**src/rtl/mem_access.sv**
```systemverilog
// Memory-access stage: pass-through for ALU results, multi-cycle data bus access for loads/stores.
// Define MEM_ALIGN_CHECK_EN to trap misaligned halfword/word accesses instead of forcing alignment.
`ifndef REG_ADDR_BUS
`define REG_ADDR_BUS 4:0
`endif
`ifndef REG_BUS
`define REG_BUS 31:0
`endif
`ifndef RST_ENABLE
`define RST_ENABLE 1'b0
`endif
`ifndef WRITE_DISABLE
`define WRITE_DISABLE 1'b0
`endif
`ifndef NOP_REG_ADDR
`define NOP_REG_ADDR 5'b00000
`endif
`ifndef ZERO_WORD
`define ZERO_WORD 32'h0000_0000
`endif

module mem_access (
  input  logic                 clk,
  input  logic                 rst,
  input  logic [`REG_ADDR_BUS] em_des_addr,
  input  logic                 em_des_exist,
  input  logic [`REG_BUS]      em_des_data,
  input  logic [3:0]           em_mem_op,
  input  logic [`REG_BUS]      em_mem_addr,
  input  logic [`REG_BUS]      em_store_data,
  output logic [`REG_ADDR_BUS] mw_des_addr,
  output logic                 mw_des_exist,
  output logic [`REG_BUS]      mw_des_data,
  output logic                 stall_req,
  output logic                 dbus_req,
  output logic                 dbus_we,
  output logic [`REG_BUS]      dbus_addr,
  output logic [3:0]           dbus_sel,
  output logic [`REG_BUS]      dbus_wdata,
  input  logic                 dbus_ack,
  input  logic [`REG_BUS]      dbus_rdata,
  output logic                 mem_align_err
);

  localparam logic [3:0] OP_LB  = 4'd1;
  localparam logic [3:0] OP_LBU = 4'd2;
  localparam logic [3:0] OP_LH  = 4'd3;
  localparam logic [3:0] OP_LHU = 4'd4;
  localparam logic [3:0] OP_LW  = 4'd5;
  localparam logic [3:0] OP_SB  = 4'd6;
  localparam logic [3:0] OP_SH  = 4'd7;
  localparam logic [3:0] OP_SW  = 4'd8;

  typedef enum logic [1:0] {
    S_IDLE,
    S_BUSY,
    S_DONE
  } state_t;

  state_t r_state;
  state_t w_next;

  logic          r_we;
  logic [3:0]    r_sel;
  logic [`REG_BUS] r_addr;
  logic [`REG_BUS] r_wdata;
  logic [`REG_BUS] r_rdata;

  logic w_byte;
  logic w_half;
  logic w_word;
  logic w_load;
  logic w_store;
  logic w_mem;
  logic w_signed;
  logic w_misal;

  logic [3:0]      w_sel;
  logic [`REG_BUS] w_wdata;
  logic [`REG_BUS] w_ldata;
  logic [7:0]      w_lb;
  logic [15:0]     w_lh;

  assign w_byte   = (em_mem_op == OP_LB) | (em_mem_op == OP_LBU)
                  | (em_mem_op == OP_SB);
  assign w_half   = (em_mem_op == OP_LH) | (em_mem_op == OP_LHU)
                  | (em_mem_op == OP_SH);
  assign w_word   = (em_mem_op == OP_LW) | (em_mem_op == OP_SW);
  assign w_store  = (em_mem_op == OP_SB) | (em_mem_op == OP_SH)
                  | (em_mem_op == OP_SW);
  assign w_load   = w_byte | w_half | w_word;
  assign w_mem    = w_load;
  assign w_signed = (em_mem_op == OP_LB) | (em_mem_op == OP_LH);

`ifdef MEM_ALIGN_CHECK_EN
  assign w_misal = (w_half & em_mem_addr[0])
                 | (w_word & (|em_mem_addr[1:0]));
`else
  assign w_misal = 1'b0;
`endif

  // big-endian: the lowest address maps to the most significant lane
  always_comb begin
    w_sel = 4'b0000;
    unique case (1'b1)
      w_byte:  w_sel = 4'b1000 >> em_mem_addr[1:0];
      w_half:  w_sel = em_mem_addr[1] ? 4'b0011 : 4'b1100;
      w_word:  w_sel = 4'b1111;
      default: w_sel = 4'b0000;
    endcase
  end

  always_comb begin
    w_wdata = em_store_data;
    unique case (1'b1)
      w_byte:  w_wdata = {4{em_store_data[7:0]}};
      w_half:  w_wdata = {2{em_store_data[15:0]}};
      default: w_wdata = em_store_data;
    endcase
  end

  always_comb begin
    w_lb = r_rdata[31:24];
    unique case (em_mem_addr[1:0])
      2'd0: w_lb = r_rdata[31:24];
      2'd1: w_lb = r_rdata[23:16];
      2'd2: w_lb = r_rdata[15:8];
      2'd3: w_lb = r_rdata[7:0];
      default: w_lb = r_rdata[31:24];
    endcase
    w_lh = em_mem_addr[1] ? r_rdata[15:0] : r_rdata[31:16];
  end

  always_comb begin
    w_ldata = r_rdata;
    unique case (1'b1)
      w_byte:  w_ldata = {{24{w_signed & w_lb[7]}}, w_lb};
      w_half:  w_ldata = {{16{w_signed & w_lh[15]}}, w_lh};
      default: w_ldata = r_rdata;
    endcase
  end

  always_comb begin
    w_next        = r_state;
    stall_req     = 1'b0;
    mem_align_err = 1'b0;
    mw_des_addr   = `NOP_REG_ADDR;
    mw_des_exist  = `WRITE_DISABLE;
    mw_des_data   = `ZERO_WORD;
    unique case (r_state)
      S_IDLE: begin
        if (w_mem && w_misal) begin
          mem_align_err = 1'b1;
        end else if (w_mem) begin
          stall_req = 1'b1;
          w_next    = S_BUSY;
        end else begin
          mw_des_addr  = em_des_addr;
          mw_des_exist = em_des_exist;
          mw_des_data  = em_des_data;
        end
      end
      S_BUSY: begin
        stall_req = 1'b1;
        if (dbus_ack) w_next = S_DONE;
      end
      S_DONE: begin
        mw_des_addr  = em_des_addr;
        mw_des_exist = em_des_exist;
        mw_des_data  = w_store ? em_des_data : w_ldata;
        w_next       = S_IDLE;
      end
      default: w_next = S_IDLE;
    endcase
    // outputs read as a bubble for as long as reset is held
    if (rst == `RST_ENABLE) begin
      w_next        = S_IDLE;
      stall_req     = 1'b0;
      mem_align_err = 1'b0;
      mw_des_addr   = `NOP_REG_ADDR;
      mw_des_exist  = `WRITE_DISABLE;
      mw_des_data   = `ZERO_WORD;
    end
  end

  always_ff @(posedge clk) begin
    if (rst == `RST_ENABLE) begin
      r_state <= S_IDLE;
      r_we    <= 1'b0;
      r_sel   <= 4'b0000;
      r_addr  <= `ZERO_WORD;
      r_wdata <= `ZERO_WORD;
      r_rdata <= `ZERO_WORD;
    end else begin
      r_state <= w_next;
      // bus fields latch once on BUSY entry and hold for the whole access
      if (r_state == S_IDLE && w_next == S_BUSY) begin
        r_we    <= w_store;
        r_sel   <= w_sel;
        r_addr  <= {em_mem_addr[31:2], 2'b00};
        r_wdata <= w_store ? w_wdata : `ZERO_WORD;
      end
      if (r_state == S_BUSY && dbus_ack) begin
        r_rdata <= dbus_rdata;
      end
    end
  end

  assign dbus_req   = (r_state == S_BUSY);
  assign dbus_we    = r_we;
  assign dbus_sel   = r_sel;
  assign dbus_addr  = r_addr;
  assign dbus_wdata = r_wdata;

endmodule

```
**config.mk**
```make
export PLATFORM = ihp-sg13g2
export DESIGN_NAME = mem_access
export DESIGN_NICKNAME = d
export VERILOG_FILES = /design/src/rtl/mem_access.sv
export SDC_FILE = /design/constraint.sdc
export NUM_CORES = 1
export LEC_CHECK = 0
export ABC_CLOCK_PERIOD_IN_PS = 1200
export BUFFER_PORTS_ARGS = -buffer_cell sg13g2_buf_4
export CAP_MARGIN = 20
export CORE_UTILIZATION = 35
export DETAILED_ROUTE_END_ITERATION = 8
export REMOVE_ABC_BUFFERS = 1
export SKIP_LAST_GASP = 1
export SYNTH_ARGS = -nofsm -noshare
export SYNTH_HDL_FRONTEND = slang
export SYNTH_SLANG_ARGS = --single-unit
```
**constraint.sdc**
```tcl
create_clock -name clk -period 1.2 [get_ports clk]
set_input_delay 0.06 -clock clk [delete_from_list [all_inputs] [get_ports clk]]
set_output_delay 0.06 -clock clk [all_outputs]
set_load 0.01 [all_outputs]
```
==> key figures, run 1 <==
Final layout
  – Post-Layout Inst Area: 18,100 um2
  – Most frequent cells in the layout: 256 x buf_4, 136 x nand2_1, 103 x a21oi_1
  – Nets: 1,380
  – Area delta synth->final: 73.3%
  – Antenna diodes: 0
  – Share of layout cells above drive strength 1: 0.295
  – Fin cells: 1,248
  – Most common cell after layout, fill and taps aside: buf_4

Flow run
  – Max-Cap Viols: 0

Placement
  – Final GP Congestion: 0.593
  – # port buffers: 247
  – DP Wirelength: 25,400 um
  – Placed insts: 1,111
  – Area after DPL: 15,300 um2
  – Setup slack at placement: -28.2 ps

Yosys
  – Synth warn: 1
  – Synth cell types: 31
  – Synthesized flop and latch total: 101
  – Post-Syn Instances: 709
  – Most common flop cell mapped by yosys: dfrbpq_1
  – Syn_area_per_cell: 14.7 um2
  – Sequential share of the synthesized area: 0.474
  – Cell Area, Synth: 10,400 um2

Drt
  – Iter 0 DRT Violations: 335
  – DR DRC count: 0
  – Post-detailed-route count of antenna-violating nets: 0
  – Final wirelength: 33,500 um
  – Routed Metal2 length: 16,900 um
  – DR pass1 iterations: 5
  – DR vias: 6,692
  – Metal3 Routed Length: 15,800 um
  – Drt via density: 5.36
  – DR WL Metal4: 847 um
  – Wirelength per Cell: 26.8 um

Setup path
  – Worst setup EP type: output pin
  – Startpoint Class: register
  – Setup CP Type: reg2out
  – CP arrival: 1390 ps
  – CP max stage delay: 200 ps
  – CP delay by family, top: buffers and inverters
  – CP Cell Sequence: mux4_1, buf_1, buf_1, a21o_1, buf_8, o21ai_1, o21ai_1, buf_4
  – CP Data Required Time: 1140 ps
  – Slowest cell on crit path: dfrbpq_2
  – CP max FO: 6
  – Crit path buf inv count: 4

STA
  – Max-fanout violation count: 1
  – Final setup fails: 34
  – Min Tclk post-route: 1450 ps
  – Fin. max-slew vios: 0
  – Slew headroom: 0.885
  – Final hold violations: 0
  – Fmax: 689 MHz
  – Period utilization: 1.21
  – RSZ-0062 raised after global routing: yes
  – Final setup margin: -251 ps
  – Slew @ Worst Pin: 288 ps
  – Final setup skew: 5.54 ps

Pwr
  – Pwr Density: 529 nW/um2
  – Max VDD drop: 14.3 mV
  – Final Power: 9.56 mW
  – Static Leak: 866 nW

Global route
  – Remaining global-route overflow: 0
  – Largest net degree at the start of global routing: 17
  – Initial antenna violation count: 0
  – Gr usage total: 0.103
  – First-pass GRT wire length: 50,400 um
  – Vias in the first global route: 7,090

Clock network
  – Root Buffer: buf_8
  – CTS tree: done
  – Clock tree buffer depth: 2
  – Clock sinks: 101
  – Skew-Pair Late Insertion Delay: 300 ps
  – Clock buffers created by TritonCTS: 17
  – Clock-pin slew on the worst setup and hold paths: 30 ps
  – Max H-tree Level: 4

Floorplanning
  – # Taps: 0
  – Die Wd: 208 um
  – Die footprint: 43,100 um2
  – Row cnt: 45
  – Core Box Area: 29,300 um2
  – IO Count: 251
  – Die Y: 208 um
  – Initial Utilization: 0.356

Hold path
  – Worst hold path class: in2reg

Outcome
  – Run status: complete, but fails checks
  – Failing checks: max-fanout violations, negative setup slack
[area by class of cell]
| type | count | area [um2] |
|---|---|---|
| fill | 1511 | 11200 |
| timing repair buffer | 477 | 6640 |
| sequential | 101 | 4960 |
| multi-input combinational | 508 | 4760 |
| tie | 104 | 755 |
| clock buffer | 17 | 749 |
| inverter | 30 | 165 |
| clock inverter | 11 | 59.9 |
[layer usage]
layer | track usage | vias up | part of all wire
Metal4 | 0.000822 | 4 | 0.025
Metal3 | 0.170 | 151 | 0.47
Metal2 | 0.248 | 3061 | 0.50
Metal1 | - | 3476 | -
Metal5 | 0 | - | 0.00075
[synth_stat cells, types with 2 or more instances]
cell | count | area share
a21o_1 | 11 | 0.013
a21oi_1 | 108 | 0.094
a221oi_1 | 16 | 0.022
a22oi_1 | 29 | 0.030
and2_1 | 9 | 0.0078
and3_1 | 2 | 0.0024
buf_1 | 41 | 0.029
buf_2 | 14 | 0.012
buf_4 | 7 | 0.0097
buf_8 | 6 | 0.014
dfrbpq_1 | 101 | 0.47
inv_1 | 30 | 0.016
mux2_1 | 10 | 0.017
mux4_1 | 2 | 0.0073
nand2_1 | 151 | 0.11
nand2b_1 | 7 | 0.0061
nand3_1 | 42 | 0.037
nor2_1 | 34 | 0.024
nor2_2 | 2 | 0.0021
nor2b_1 | 3 | 0.0026
nor3_1 | 14 | 0.012
o21ai_1 | 60 | 0.052
xnor2_1 | 2 | 0.0028
[registers in the layout, indices dropped and copies added (netlist names)]
signal / flops
dbus_wdata: 32
dbus_addr: 30
r_state: 2
r_rdata: 32
dbus_we: 1
dbus_sel: 4
[repair_timing]
action	in CTS	in global routing
setup endpoints to repair	39	42
gates resized for setup	66	14
hold buffers	89	0
setup buffers	13	12
pin swaps	41	13
endpoints found under the hold margin	91	0
[power breakdown]
group	switching, mW	total (mW)	internal (mW)
registers	0.0677	4.85	4.78
clock network	1.06	3.08	2.02
logic	0.719	1.64	0.916
[worst paths after layout]
path / from / endpoint / slack (ps) / cells after the start
worst max-delay path: r_rdata[31]$_SDFFE_PN0P_ / mw_des_data[10] / -250 / 8
worst min-delay path: em_store_data[16] / dbus_wdata[16]$_SDFFE_PN0P_ / 50 / 4
worst min register to register: dbus_we$_SDFFE_PN0P_ / dbus_we$_SDFFE_PN0P_ / 290 / 2
worst max register to register: r_state[0]$_SDFF_PN0_ / dbus_addr[15]$_SDFFE_PN0P_ / 80 / 7
[worst reg2reg max path: stages (launching register included)]
cell      delay, ps
dfrbpq_2        190
nand2b_1        110
nor2_2          110
and2_1          150
buf_4           140
buf_4           130
nand2_1          70
a21oi_1         100
[cell families (layout without fill, tap and decap cells)]
kind of cell	after synthesis	count (layout)	synth area share
compound gates	224	224	0.212
xor+xnor	3	3	0.00417
buf+inv	98	535	0.0796
flops	101	101	0.474
mux	12	12	0.0247
other cells	2	104	0.00139
simple gates	269	269	0.204
[per-stage QoR]
| step | util | setup TNS [ps] | hold slack (ps) |
|---|---|---|---|
| after floorplan | - | -84380 | 147 |
| after global placement | 0.522 | -18.0 | 231 |
| after detailed placement | 0.522 | -225 | 233 |
| after CTS | 0.614 | -5100 | 19.7 |
| after global routing | 0.617 | -9250 | 26.8 |
| final | 0.617 | -6260 | 45.1 |
Power figures use the tool's default switching activity.
==> run 2, diff against run 1 <==
--- a/config.mk
+++ b/config.mk
@@ -5,9 +5,9 @@
 export SDC_FILE = /design/constraint.sdc
 export NUM_CORES = 1
 export LEC_CHECK = 0
-export ABC_CLOCK_PERIOD_IN_PS = 1200
+export ABC_CLOCK_PERIOD_IN_PS = 1670
 export BUFFER_PORTS_ARGS = -buffer_cell sg13g2_buf_4
-export CAP_MARGIN = 20
+export CAP_MARGIN = 0
 export CORE_UTILIZATION = 35
 export DETAILED_ROUTE_END_ITERATION = 8
 export REMOVE_ABC_BUFFERS = 1
==> constraint.sdc (replaced) <==
create_clock -name clk -period 1.67 [get_ports clk]
set_input_delay 0.0835 -clock clk [delete_from_list [all_inputs] [get_ports clk]]
set_output_delay 0.0835 -clock clk [all_outputs]
set_load 0.01 [all_outputs]
==> run 2 against run 1 <==
- the run ends with max-fanout violations unresolved
- sequential share of layout area up 1.7 points
- total power is 30% lower
- sequential cell count is the same
- worst hold slack worse by 23 ps
- worst setup slack improved by 360 ps
- first-iteration DRC count is 1.2% higher
- sequential power shrank 28%
- wire length down 4.9%
- largest power group unchanged
==> key figures, run 2 (synthesized netlist as in run 1, its figures left out) <==
Outcome
  – Run status: complete, but fails checks
  – Failing checks: max-fanout violations

Clock network
  – Skew-Pair Late Insertion Delay: 300 ps
  – Max H-tree Level: 4
  – Clock sinks: 101
  – Root Buffer: buf_8
  – Clock tree buffer depth: 2
  – Clock buffers created by TritonCTS: 17
  – Clock-pin slew on the worst setup and hold paths: 30 ps
  – CTS tree: done

Global route
  – Largest net degree at the start of global routing: 17
  – Vias in the first global route: 6,724
  – Remaining global-route overflow: 0
  – Gr usage total: 0.0973
  – First-pass GRT wire length: 47,600 um
  – Initial antenna violation count: 0

Floorplanning
  – Die Y: 208 um
  – Core Box Area: 29,300 um2
  – Initial Utilization: 0.356
  – IO Count: 251
  – Die footprint: 43,100 um2
  – # Taps: 0
  – Die Wd: 208 um
  – Row cnt: 45

Final layout
  – Nets: 1,327
  – Share of layout cells above drive strength 1: 0.241
  – Most frequent cells in the layout: 249 x buf_4, 151 x nand2_1, 107 x a21oi_1
  – Fin cells: 1,195
  – Most common cell after layout, fill and taps aside: buf_4
  – Area delta synth->final: 63.0%
  – Register area: 4950 um2
  – Antenna diodes: 0
  – Fin util: 0.580
  – Area of the multi-input gates: 4650 um2
  – Post-Layout Inst Area: 17,000 um2
  – Fillers: 1,587

Pwr
  – Final Power: 6.72 mW
  – Static Leak: 910 nW
  – Pwr Density: 395 nW/um2
  – Max VDD drop: 11.3 mV

STA
  – Final hold violations: 0
  – Final setup margin: 114 ps
  – Final setup skew: 4.14 ps
  – Fmax: 643 MHz
  – Min Tclk post-route: 1560 ps
  – Hold slack: 22.0 ps
  – Period utilization: 0.932
  – Fin. max-slew vios: 0
  – Slew @ Worst Pin: 393 ps
  – RSZ-0062 raised after global routing: no
  – Max-fanout violation count: 1
  – Setup TNS: 0 ps
  – Slew headroom: 0.843
  – Final setup fails: 0

Placement
  – Placed insts: 1,078
  – Final GP Congestion: 0.590
  – # port buffers: 247
  – DP Wirelength: 24,800 um
  – Setup slack at placement: 167 ps
  – Area after DPL: 14,800 um2

Setup path
  – CP max FO: 8
  – Worst setup EP type: output pin
  – CP arrival: 1470 ps
  – R2r startpoint: r_state[0]$_SDFF_PN0_
  – Setup CP Type: in2out
  – Critical Path Most Common Cell: buf_4
  – CP Cell Sequence: dlygate4sd3_1, buf_4, nand2b_1, nor2_1, nand2_1, nand3_1, buf_4, nor2_1, o21ai_1, buf_4
  – CP max stage delay: 370 ps
  – Slowest cell on crit path: dlygate4sd3_1
  – CP Data Required Time: 1590 ps
  – CP startpoint: rst
  – Startpoint Class: primary input

Drt
  – Metal3 Routed Length: 15,200 um
  – Final wirelength: 31,900 um
  – Drt via density: 5.35
  – DR pass1 iterations: 4
  – Routed Metal2 length: 15,800 um
  – DR WL Metal4: 813 um
  – DR vias: 6,397
  – Post-detailed-route count of antenna-violating nets: 0
  – Iter 0 DRT Violations: 339
  – Wirelength per Cell: 26.7 um
  – DR DRC count: 0

Hold path
  – Worst hold start: em_store_data[28]
  – Worst hold path class: in2reg

Flow run
  – Max-Cap Viols: 0
==> run 2: changes by cell type in the layout (fill, tap and decap cells not counted), moves of 3 or more <==
cell           change
buf_4              -7
nand2_1           +15
a21oi_1            +4
a21oi_2            -4
dfrbpq_2           -3
dfrbpq_1           +3
buf_2             -13
nand2_2           -15
nor2_2             -9
nor2_1             +9
buf_8             -25
dlygate4sd3_1      -6
==> run 2: path summary, 6_finish.rpt <==
path | endpoint | slack, ps | cells after the start
setup / recovery | mw_des_data[11] | 110 | 10
hold reg to reg | dbus_we$_SDFFE_PN0P_ | 290 | 2
hold / removal | dbus_wdata[28]$_SDFFE_PN0P_ | 20 | 3
setup reg to reg | dbus_wdata[6]$_SDFFE_PN0P_ | 220 | 7
==> run 2: cell type report <==
cell class / instances / area share
tie cells: 104 / 0.0444
inverters: 30 / 0.00960
repair buffers: 424 / 0.334
multi-input cells: 508 / 0.273
clock inverters: 11 / 0.00352
flip-flops and latches: 101 / 0.291
clock buffers: 17 / 0.0441
==> run 2: layer usage <==
layer,up-vias,track usage,share of wire
Metal1,3373,-,-
Metal2,2879,0.230,0.49
Metal3,141,0.164,0.48
Metal4,4,0.00144,0.026
Metal5,-,0,0.0017
==> run 2: what timing repair did <==
action | 4_1_cts | 5_1_grt
pin swaps | 0 | 2
hold buffers | 81 | 1
endpoints found under the setup margin | 16 | 29
gates resized for setup | 1 | 11
setup buffers | 1 | 6
hold endpoints to repair | 85 | 1
cloned | 0 | 0
==> run 2: critical path, delay by kind of cell <==
kind	cells	cell delay, ps
buf+inv	4	750
simple gates	5	520
compound gates	1	120
==> run 2: power breakdown <==
group / switching [mW] / total (mW) / internal, mW
Clock: 0.761 / 2.22 / 1.45
Combinational: 0.474 / 1.02 / 0.550
Sequential: 0.0500 / 3.48 / 3.43
